### src/rtl/sap_sequencer.sv
// SAP-class control sequencer: one-hot T-state ring plus opcode decode into the control word.
// Optional early end of each instruction is enabled by defining SAP_SEQ_EARLY_END_EN.
module sap_sequencer #(
   parameter int OPCODE_W = 4,
   parameter int T_STATES = 6
) (
   input  logic                clk,
   input  logic                reset,
   input  logic                run,
   input  logic [OPCODE_W-1:0] opcode,
   output logic                Cp,
   output logic                Ep,
   output logic                Lm,
   output logic                Ce,
   output logic                Li,
   output logic                Ei,
   output logic                La,
   output logic                Ea,
   output logic                Su,
   output logic                Eu,
   output logic                Lb,
   output logic                Lo,
   output logic                Lp,
   output logic [T_STATES-1:0] t_state,
   output logic                halted
);

   typedef enum logic [2:0] {
      INSTR_LDA,
      INSTR_ADD,
      INSTR_SUB,
      INSTR_JMP,
      INSTR_OUT,
      INSTR_HLT,
      INSTR_NOP
   } instr_t;

   logic [T_STATES-1:0] r_tState;
   logic                r_halted;
   logic                w_upperClear;
   logic                w_enable;
   logic                w_wrap;
   instr_t              w_instr;

   // Any set bit above the low nibble turns the opcode into a NOP.
   generate
      if (OPCODE_W > 4) begin : g_upper
         assign w_upperClear = (opcode[OPCODE_W-1:4] == '0);
      end else begin : g_noUpper
         assign w_upperClear = 1'b1;
      end
   endgenerate

   always_comb begin
      w_instr = INSTR_NOP;
      if (w_upperClear) begin
         case (opcode[3:0])
            4'h0:    w_instr = INSTR_LDA;
            4'h1:    w_instr = INSTR_ADD;
            4'h2:    w_instr = INSTR_SUB;
            4'h3:    w_instr = INSTR_JMP;
            4'hE:    w_instr = INSTR_OUT;
            4'hF:    w_instr = INSTR_HLT;
            default: w_instr = INSTR_NOP;
         endcase
      end
   end

`ifdef SAP_SEQ_EARLY_END_EN
   logic w_lastStep;

   // Marks the final microstep that does real work for the current instruction.
   always_comb begin
      case (w_instr)
         INSTR_LDA:                       w_lastStep = r_tState[4];
         INSTR_ADD, INSTR_SUB:            w_lastStep = r_tState[5];
         INSTR_JMP, INSTR_OUT, INSTR_HLT: w_lastStep = r_tState[3];
         default:                         w_lastStep = r_tState[2];
      endcase
   end

   assign w_wrap = r_tState[T_STATES-1] | w_lastStep;
`else
   assign w_wrap = r_tState[T_STATES-1];
`endif

   assign w_enable = reset & run & ~r_halted;

   always_ff @(posedge clk) begin
      if (!reset) begin
         r_tState <= T_STATES'(1);
         r_halted <= 1'b0;
      end else if (run && !r_halted) begin
         if (r_tState[3] && (w_instr == INSTR_HLT)) begin
            r_halted <= 1'b1;
         end else if (w_wrap) begin
            r_tState <= T_STATES'(1);
         end else begin
            r_tState <= {r_tState[T_STATES-2:0], 1'b0};
         end
      end
   end

   // Microcode table; states past T6 are padding and stay silent.
   always_comb begin
      Cp = 1'b0; Ep = 1'b0; Lm = 1'b0; Ce = 1'b0; Li = 1'b0; Ei = 1'b0; La = 1'b0;
      Ea = 1'b0; Su = 1'b0; Eu = 1'b0; Lb = 1'b0; Lo = 1'b0; Lp = 1'b0;
      if (w_enable) begin
         if (r_tState[0]) begin
            Ep = 1'b1;
            Lm = 1'b1;
         end
         if (r_tState[1]) begin
            Cp = 1'b1;
         end
         if (r_tState[2]) begin
            Ce = 1'b1;
            Li = 1'b1;
         end
         if (r_tState[3]) begin
            case (w_instr)
               INSTR_LDA, INSTR_ADD, INSTR_SUB: begin Ei = 1'b1; Lm = 1'b1; end
               INSTR_JMP:                       begin Ei = 1'b1; Lp = 1'b1; end
               INSTR_OUT:                       begin Ea = 1'b1; Lo = 1'b1; end
               default: ;
            endcase
         end
         if (r_tState[4]) begin
            case (w_instr)
               INSTR_LDA:            begin Ce = 1'b1; La = 1'b1; end
               INSTR_ADD, INSTR_SUB: begin Ce = 1'b1; Lb = 1'b1; end
               default: ;
            endcase
         end
         if (r_tState[5]) begin
            case (w_instr)
               INSTR_ADD: begin Eu = 1'b1; La = 1'b1; end
               INSTR_SUB: begin Su = 1'b1; Eu = 1'b1; La = 1'b1; end
               default: ;
            endcase
         end
      end
   end

   assign t_state = r_tState;
   assign halted  = r_halted;

endmodule

### config.mk
export PLATFORM = asap7
export DESIGN_NAME = sap_sequencer
export DESIGN_NICKNAME = d
export VERILOG_FILES = /design/src/rtl/sap_sequencer.sv
export SDC_FILE = /design/constraint.sdc
export NUM_CORES = 1
export LEC_CHECK = 0
export BUFFER_PORTS_ARGS = -buffer_cell BUFx3_ASAP7_75t_R
export CAP_MARGIN = 25
export CORE_AREA = 2 2 6.5 7.2
export CORNER = BC
export DETAILED_ROUTE_END_ITERATION = 10
export DIE_AREA = 0 0 8.5 9.2
export PLACE_DENSITY = 0.76
export SLEW_MARGIN = 20
export SYNTH_ARGS = -nofsm -noshare
export SYNTH_HDL_FRONTEND = slang
export SYNTH_SLANG_ARGS = --single-unit
### constraint.sdc
# times in ps, capacitances in fF
create_clock -name clk -period 130 [get_ports clk]
set_clock_uncertainty 5 [all_clocks]
set_input_delay 6.5 -clock clk [delete_from_list [all_inputs] [get_ports clk]]
set_output_delay 6.5 -clock clk [all_outputs]
set_load 0.5 [all_outputs]
==> impl_metrics.tcl, run 1 <==
set metrics [dict create \
    pwr-share-seq_pct 40.5 \
    ys_seq_area_share_pct 27.4 \
    clk_path_buf_depth 2 \
    grt_max_degree 10 \
    syn-num-nets 73 \
    synthCells 66 \
    syn-cell-area_sq_um 7.45 \
    diodes 0 \
    post-synth-top-count-cell "NOR2x1" \
    yosys.area.top_type "DFFHQNx1" \
    finalNetCount 117 \
    grt_usage_pct 3.63 \
    hold_path.class "in2reg" \
    worstPathMaxFanout 4 \
    start_kind "flop" \
    p_comb_share_pct 28.4 \
    layout-drive-gt1-share_pct 62.4 \
    drt_first_iter_violations 22 \
    rows 18 \
    p_total_mw 0.226 \
    max_freq_mhz 5860 \
    first_pass_iters 2 \
    timing.slew.headroom_pct 84.3 \
    wl_per_cell_um 1.49 \
    port_buffers 26 \
    synth_top_area_share_pct 27.4 \
    clkPwrFrac_pct 31.2 \
    worstSetupPathType "reg2out" \
    vias_per_cell 4.90 \
    insertion_delay_ps 27 \
    grt_first_pass_wirelength_um 359 \
    synth_area_leaders "DFFHQNx1 (27%), NOR2x1 (11%), AND3x1 (7.0%)" \
    end_kind "output port" \
    worstReg2RegEnd "t_state[1]" \
    cts_buffers 3 \
    synthArstFlopShare_pct 0 \
    max_cap_violations 0 \
    ys_ff_latch 7 \
    rsz0062_at_grt "true" \
    synth_top_flop_cell "DFFHQNx1" \
    worst_pin_slew_ps 50.2 \
    violations "setup timing" \
    ir_drop_uv 4460 \
    placement.setup.worst_slack_ps -24.3 \
    fin_crit_sh_pct 131 \
    status "finished, violations left" \
    cts.htree.levels 1 \
    cts.reportedPaths.clkPinSlew_ps 10 \
    cts_tree "done" \
    yosys_warnings 1 \
    drt.antenna.violating_nets 0 \
    cts_num_sinks 7 \
    synthDistinctLibCells 23 \
    worst_ep_arrival_time_ps 159 \
    nFillCells 135 \
    layout.area.seq_sq_um 2.08 \
    dieArea_sq_um 78.2 \
    finalHoldViolCount 0 \
    switching_share_pct 28.3 \
    via_count 711 \
    gp_congestion 0.470 \
    power.density_nw_per_um2 18200 \
    drcViolationCount 0 \
    cp_top_family "simple AND/OR/NAND/NOR gates" \
    areaGrowthSynthToFinish_pct 66.5 \
    setup_violations 19 \
    maxSlewViolCount 0 \
    dieHeight_um 9.20 \
    min_from "run" \
    p_leak_nw 8.70 \
    p_sw_mw 0.0639 \
    fin_ws_ps -40.6 \
    cp_cell_sequence "NAND3x2 > OR3x2 > OR4x1 > INVx2 > BUFx3" \
    ios 27 \
    overflow 0 \
    multi_input_area_sq_um 4.74 \
    whs_path_depth 3 \
    period_minus_slack_ps 171 \
    rrSetupSlack_ps -21 \
    root_buffer "BUFx2" \
    wl_um 216 \
    min_to "halted" \
    worst-path-buf-inv 2 \
    reg2reg_depth 5 \
    dpl.hpwl_um 169 \
    internal-power_mw 0.162 \
    syn_area_per_cell_sq_um 0.113 \
    die_w_um 8.50 \
    core-area_sq_um 21.5 \
    cp_data_required_time_ps 119 \
    grt_pass1_vias 721 \
    synth_commonest_cells "NOR2x1 (9), INVx1 (8), DFFHQNx1 (7)" \
    start_util_pct 34.6 \
    max_stage_delay_ps 46 \
    r2r_start "halted" \
    cp_slowest_cell "DFFHQNx2" \
    crit_path_start "halted" \
]
sequential cells by signal (all words and copies together), names as in the netlist:
register and flops:
t_state 6, halted 1
metal layers:
metal | GRT usage (%) | up-vias | wire length [um]
M7 | 0 | - | 0
M6 | 0 | 0 | 0
M1 | - | 299 | -
M3 | 6.80 | 42 | 100
M2 | 7.57 | 360 | 84
M4 | 1.19 | 10 | 20
M5 | 2.16 | 0 | 11
cells by family after synthesis:
logic type / share of synthesized area (%)
xor gates and xnor gates: 2.15
and+or+nand+nor: 42.5
buffers and inverters: 12.1
DFF: 27.4
AOI/OAI and AO/OA: 15.9
worst max-delay path by stage:
stage	endpoint	slack, ps	cells past startpoint
floorplan	t_state[5]	-13	5
CTS	Su	-41	5
global placement	t_state[5]	-22	4
detailed placement	t_state[2]	-24	4
finish	Su	-41	5
global route	Su	-46	5
area by class of cell:
type                            instances  area share [%]
Multi-Input combinational cell         45            38.2
Sequential cell                         7            16.8
Timing Repair Buffer                   42            30.0
Inverter                               11            4.23
Tap cell                               36            8.46
Clock buffer                            4            2.35
cells in the final DEF, fill, tap and decap left out, types with 4 or more instances in the layout:
cell type  synthesis  routed
AND3x1             6       6
OA21x2             5       5
NOR2x1             9       7
BUFx2              2       5
BUFx3              1      40
DFFHQNx1           7       4
INVx1              8       8
AOI21x1            3       4
NAND2x1            4       4
power groups by stage:
stage / clock network, mW / logic [mW] / registers [mW]
3_3_place_gp: 0 / 0.0584 / 0.0930
5_1_grt: 0.0752 / 0.0676 / 0.0914
3_5_place_dp: 0 / 0.0591 / 0.0930
4_1_cts: 0.0704 / 0.0654 / 0.0913
6_report: 0.0703 / 0.0640 / 0.0913
2_1_floorplan: 0 / 0.0310 / 0.0928
worst reg2reg max path, stage by stage (launching register included):
cell and delay [ps]:
DFFHQNx2 46, BUFx3 17, NAND2x1 12, AOI21x1 27, AND3x1 21, OA21x2 15
per-stage QoR:
stage | utilization (%) | instances | hold slack [ps] | setup TNS, ps | area, sq um
finish | 57.7 | 145 | 6.48 | -512 | 12.4
global route | 57.7 | 145 | 5.01 | -616 | 12.4
CTS | 57.5 | 144 | 5.19 | -550 | 12.4
detailed placement | 52.9 | 135 | 27.6 | -204 | 11.4
global placement | 52.9 | 135 | 27.2 | -181 | 11.4
floorplan | - | 66 | 9.44 | -87.6 | 7.54
repair_timing:
| item | CTS | global route |
|---|---|---|
| gates cloned | 1 | 0 |
| setup endpoints to repair | 20 | 20 |
| gates resized for setup | 7 | 0 |
| setup buffers | 3 | 2 |
| hold buffers | 1 | 0 |
| pin swaps | 7 | 2 |
| hold endpoints to repair | 1 | 0 |
(Power assumes the default switching activity.)
==> run 2: changes to the inputs <==
--- a/config.mk
+++ b/config.mk
@@ -6,7 +6,6 @@
 export NUM_CORES = 1
 export LEC_CHECK = 0
 export BUFFER_PORTS_ARGS = -buffer_cell BUFx3_ASAP7_75t_R
-export CAP_MARGIN = 25
 export CORE_AREA = 2 2 6.5 7.2
 export CORNER = BC
 export DETAILED_ROUTE_END_ITERATION = 10
==> constraint.sdc (replaced) <==
# times in ps, capacitances in fF
create_clock -name clk -period 130 [get_ports clk]
set_clock_uncertainty 5 [all_clocks]
set_input_delay 6.5 -clock clk [delete_from_list [all_inputs] [get_ports clk]]
set_output_delay 6.5 -clock clk [all_outputs]
set_load 5 [all_outputs]
==> impl_metrics.tcl, run 2 (synthesis gave the netlist of run 1 again) <==
set metrics [dict create \
    cp_data_required_time_ps 119 \
    cts.reportedPaths.clkPinSlew_ps 12 \
    dpl.hpwl_um 172 \
    wl_per_cell_um 1.50 \
    timing.slew.headroom_pct 86.3 \
    drt_first_iter_violations 8 \
    min_from "run" \
    placed_area_sq_um 11.5 \
    dieArea_sq_um 78.2 \
    root_buffer "BUFx2" \
    fin_ws_ps -45.9 \
    vias_per_cell 5.01 \
    die_w_um 8.50 \
    internal-power_mw 0.165 \
    fin_crit_sh_pct 135 \
    max_cap_violations 0 \
    grt_usage_pct 3.59 \
    grt_max_degree 8 \
    nFillCells 121 \
    worstSetupPathType "reg2out" \
    ios 27 \
    worst_pin_slew_ps 43.7 \
    p_sw_mw 0.0760 \
    finalHoldViolCount 0 \
    violations "setup timing" \
    end_kind "output port" \
    pwr-share-seq_pct 37.5 \
    overflow 0 \
    wl_m2_um 82 \
    clkPwrFrac_pct 30.2 \
    hold_path.class "in2reg" \
    hold_ws_ps 5.28 \
    maxSlewViolCount 0 \
    grt_pass1_vias 755 \
    final_common_cell "BUFx3" \
    port_buffers 26 \
    cts.htree.levels 1 \
    areaGrowthSynthToFinish_pct 78.3 \
    r2r_start "halted" \
    most-common-layout-cells "BUFx3 (36), NOR2x1 (9), BUFx6f (9)" \
    diodes 0 \
    crit_path_start "halted" \
    wl_um 222 \
    period_minus_slack_ps 176 \
    start_util_pct 34.6 \
    cts_num_sinks 7 \
    dieHeight_um 9.20 \
    reg2reg_depth 6 \
    cts_buffers 3 \
    ir_drop_uv 4650 \
    start_kind "flop" \
    layout.area.seq_sq_um 2.08 \
    gp_congestion 0.512 \
    worstPathMaxFanout 4 \
    max_freq_mhz 5690 \
    finalNetCount 120 \
    setup_violations 20 \
    cts_tree "done" \
    fin_area_sq_um 13.3 \
    wl_m4_um 26 \
    p_comb_share_pct 32.3 \
    whs_path_depth 3 \
    rows 18 \
    p_leak_nw 10.3 \
    layout-drive-gt1-share_pct 67.0 \
    largest_reg_flops 6 \
    switching_share_pct 31.5 \
    power.density_nw_per_um2 18200 \
    drt.antenna.violating_nets 0 \
    drcViolationCount 0 \
    multi_input_area_sq_um 4.69 \
    clk_path_buf_depth 2 \
    wl_m3_um 104 \
    via_count 741 \
    insertion_delay_ps 28 \
    status "finished, violations left" \
    grt_first_pass_wirelength_um 355 \
    worst_ep_arrival_time_ps 164 \
    first_pass_iters 2 \
    rsz0062_at_grt "true" \
    core-area_sq_um 21.5 \
]
[run 2: cell type report]
class / instances / area share, %
clock buffers: 4 / 2.20
flip-flops and latches: 7 / 15.7
repair buffers: 46 / 34.1
inverters: 11 / 4.72
well taps: 36 / 7.90
multi-input cells: 44 / 35.3
[run 2: critical path, cell delays in order (launching register included)]
cell	delay, ps
DFFHQNx2	46
NAND3x2	9
OR3x2	29
OR4x1	30
INVx2	7
BUFx6f	13
[run 2: timing repair]
item                                   CTS  global route
setup endpoints to repair               20            22
setup buffers                            7             3
endpoints found under the hold margin    1             0
pin swaps                               13             5
gates cloned                             1             0
gates resized for setup                 15             7
hold buffers                             1             0
[run 2: metrics by stage]
stage | std cells | total power [mW] | setup TNS [ps] | util (%) | worst slack, ps
2_1_floorplan | 66 | 0.135 | -156 | - | -18.7
3_5_place_dp | 134 | 0.163 | -192 | 53.6 | -19.2
5_1_grt | 148 | 0.249 | -646 | 61.7 | -49.7
4_1_cts | 147 | 0.241 | -597 | 60.8 | -45.9
6_report | 148 | 0.241 | -549 | 61.7 | -45.9
3_3_place_gp | 134 | 0.162 | -179 | 53.6 | -18.5
[run 2: worst paths after layout]
check / to / slack, ps
min reg2reg: t_state[0] / 51
min: halted / 5
max: Su / -46
max reg2reg: t_state[5] / -17
[run 2: power by group through the flow]
stage	clock network, mW	registers (mW)	logic [mW]
6_report	0.0729	0.0904	0.0781
5_1_grt	0.0770	0.0906	0.0812
4_1_cts	0.0731	0.0904	0.0772
3_5_place_dp	0	0.0931	0.0699
3_3_place_gp	0	0.0929	0.0695
2_1_floorplan	0	0.0930	0.0421
[run 2: layer usage]
layer  track usage (%)  up-vias  part of all wire (%)
M1                   -      303                     -
M2                7.58      385                    37
M3                6.84       42                    47
M4                1.03       11                    12
M5                2.06        0                   4.1
M6                   0        0                     0
M7                   0        -                     0
==> run 3: changes to the inputs <==
--- a/config.mk
+++ b/config.mk
@@ -5,12 +5,13 @@
 export SDC_FILE = /design/constraint.sdc
 export NUM_CORES = 1
 export LEC_CHECK = 0
+export ABC_AREA = 1
 export BUFFER_PORTS_ARGS = -buffer_cell BUFx3_ASAP7_75t_R
-export CORE_AREA = 2 2 6.5 7.2
+export CORE_AREA = 2 2 6.8 7.5
 export CORNER = BC
 export DETAILED_ROUTE_END_ITERATION = 10
-export DIE_AREA = 0 0 8.5 9.2
-export PLACE_DENSITY = 0.76
+export DIE_AREA = 0 0 8.8 9.5
+export PLACE_DENSITY = 0.74
 export SLEW_MARGIN = 20
 export SYNTH_ARGS = -nofsm -noshare
 export SYNTH_HDL_FRONTEND = slang
==> impl_metrics.tcl, run 3 <==
set metrics [dict create \
    ios 27 \
    synth_top_flop_cell "DFFHQNx1" \
    finalHoldViolCount 0 \
    vias_per_cell 4.80 \
    max_freq_mhz 5870 \
    grt_util_m3_pct 5.94 \
    worst_pin_slew_ps 49.5 \
    ir_drop_uv 5440 \
    cp_top_family "flip-flops" \
    insertion_delay_ps 27 \
    p_sw_mw 0.0863 \
    nFillCells 137 \
    yosys_warnings 1 \
    clk_path_buf_depth 2 \
    timing.slew.headroom_pct 84.5 \
    synth-compound-area-share_pct 22.6 \
    synth_area_leaders "DFFHQNx1 (24%), NAND2x1 (13%), AOI21x1 (9.7%)" \
    period_minus_slack_ps 170 \
    hold_path.class "in2reg" \
    synth_top_area_share_pct 24.3 \
    layout-drive-gt1-share_pct 55.5 \
    ys_ff_latch 7 \
    grt_busiest_layer "M2" \
    drt_first_iter_violations 6 \
    die_w_um 8.80 \
    min_from "run" \
    largest_reg_flops 6 \
    ys_seq_area_share_pct 24.3 \
    via_count 754 \
    power.density_nw_per_um2 17900 \
    placed_area_sq_um 12.7 \
    crit_top_cell "BUFx3" \
    maxSlewViolCount 0 \
    gp_congestion 0.506 \
    grt_pass1_vias 752 \
    synthAdderAreaFrac_pct 0 \
    syn_area_per_cell_sq_um 0.113 \
    clkPwrFrac_pct 28.5 \
    core-area_sq_um 24.1 \
    grt_usage_pct 3.34 \
    synth-xor-area-share_pct 0 \
    grt_use_m2_pct 7.64 \
    port_buffers 26 \
    synthCells 74 \
    fin_area_sq_um 14.0 \
    worst_ep_arrival_time_ps 159 \
    first_pass_iters 2 \
    p_leak_nw 9.92 \
    start_kind "flop" \
    cp_cell_sequence "NAND2x2 > NOR2x2 > BUFx3 > NAND2x1 > OAI22x1 > BUFx3" \
    finalNetCount 127 \
    max_stage_delay_ps 44 \
    cp_slowest_cell "DFFHQNx1" \
    crit_path_start "halted" \
    diodes 0 \
    worstPathMaxFanout 6 \
    cts_tree "done" \
    root_buffer "BUFx2" \
    synthArstFlopShare_pct 0 \
    synth_comb_area_leader "simple AND/OR/NAND/NOR gates" \
    syn-cell-area_sq_um 8.40 \
    worstSetupPathType "reg2out" \
    synth_commonest_cells "NAND2x1 (12), INVx1 (11), NOR2x1 (9)" \
    cts_buffers 3 \
    drcViolationCount 0 \
    dieArea_sq_um 83.6 \
    start_util_pct 34.8 \
    rows 19 \
    r2r_start "halted" \
    wl_um 222 \
    worst-path-buf-inv 2 \
    cp_data_required_time_ps 119 \
    cts.htree.levels 1 \
    internal-power_mw 0.164 \
    fin_ws_ps -40.3 \
    placement.setup.worst_slack_ps -13.6 \
    wl_per_cell_um 1.41 \
    cts_num_sinks 7 \
    cts.reportedPaths.clkPinSlew_ps 11 \
    areaGrowthSynthToFinish_pct 67.2 \
    pwr-share-seq_pct 35.9 \
    most-common-layout-cells "BUFx3 (32), NAND2x1 (11), NOR2x1 (9)" \
    dpl.hpwl_um 189 \
    setup_violations 19 \
    grt.m4_usage_pct 1.84 \
    yosys.area.top_type "DFFHQNx1" \
    fin_crit_sh_pct 131 \
    end_kind "output port" \
    post-synth-top-count-cell "NAND2x1" \
    status "finished, violations left" \
    max_cap_violations 0 \
    multi_input_area_sq_um 5.79 \
    overflow 0 \
    layout.area.seq_sq_um 2.04 \
    switching_share_pct 34.4 \
    drt.antenna.violating_nets 0 \
    synthDistinctLibCells 18 \
    grt_max_degree 8 \
    dieHeight_um 9.50 \
    setup_tns_ps -458 \
    yosys.area_share.simple_pct 44.3 \
    rsz0062_at_grt "true" \
    p_comb_share_pct 35.6 \
    grt_first_pass_wirelength_um 361 \
    final_common_cell "BUFx3" \
    violations "setup timing" \
    syn-num-nets 81 \
]
[run 3: cell types whose count changed after synthesis, moves of 2 or more]
cell	delta
AND2x4	+2
NAND2x1	+8
OR3x2	-2
AOI21x1	+4
OAI21x1	+4
AND3x1	-4
NAND2x2	+3
OA21x2	-5
INVx1	+3
OAI22x1	+2
OR4x1	-2
[run 3: per-stage QoR]
stage                     power (mW)  hold WS [ps]  instances  util (%)
after floorplan                0.144         0.566         74         -
after CTS                      0.250          3.18        155      57.3
final                          0.251          3.23        157      58.3
after detailed placement       0.175          15.2        146      52.5
after global placement         0.174          14.8        146      52.5
after global routing           0.258          4.04        157      58.3
[run 3: final cells by class]
cell class / instances / share of cell area [%]
multi-input cells: 52 / 41.2
clock buffers: 4 / 2.08
well taps: 38 / 7.89
flip-flops and latches: 7 / 14.5
inverters: 13 / 4.67
repair buffers: 43 / 29.6
[run 3: repair_timing]
action	CTS	global route
setup buffers	2	3
resized for setup	13	3
hold buffers	3	0
endpoints found under the setup margin	19	21
pin swaps	2	1
hold endpoints to repair	2	0
[run 3: final timing paths]
kind | to | slack (ps) | cells past startpoint
setup / recovery | Lm | -40 | 6
hold / removal | halted | 3 | 4
setup reg to reg | t_state[2] | -8 | 5
hold reg to reg | t_state[1] | 45 | 3
[run 3: kinds of logic after synthesis]
kind of cell	count (synthesis)
flip-flops	7
buffers and inverters	15
AND/OR/NAND/NOR	36
AO/OA/AOI/OAI	16
[run 3: tightest hold or removal path: cells and delay by family]
kind	cells	cell delay, ps
buffers and inverters	2	25
and+or+nand+nor	1	9
AOI/OAI and AO/OA	1	7
[run 3: per-layer routing]
metal  part of all wire (%)  wire length (um)  vias up
M7                        0                 0        -
M6                        0                 0        0
M5                     0.45                 1        0
M4                       12                26        3
M3                       44                98       39
M2                       43                95      392
M1                        -                 -      320
[run 3: power by group through the flow]
stage | Clock [mW] | Sequential, mW | Combinational, mW
5_1_grt | 0.0750 | 0.0902 | 0.0930
2_1_floorplan | 0 | 0.0913 | 0.0531
3_3_place_gp | 0 | 0.0921 | 0.0822
6_report | 0.0715 | 0.0900 | 0.0892
4_1_cts | 0.0716 | 0.0900 | 0.0883
3_5_place_dp | 0 | 0.0922 | 0.0827
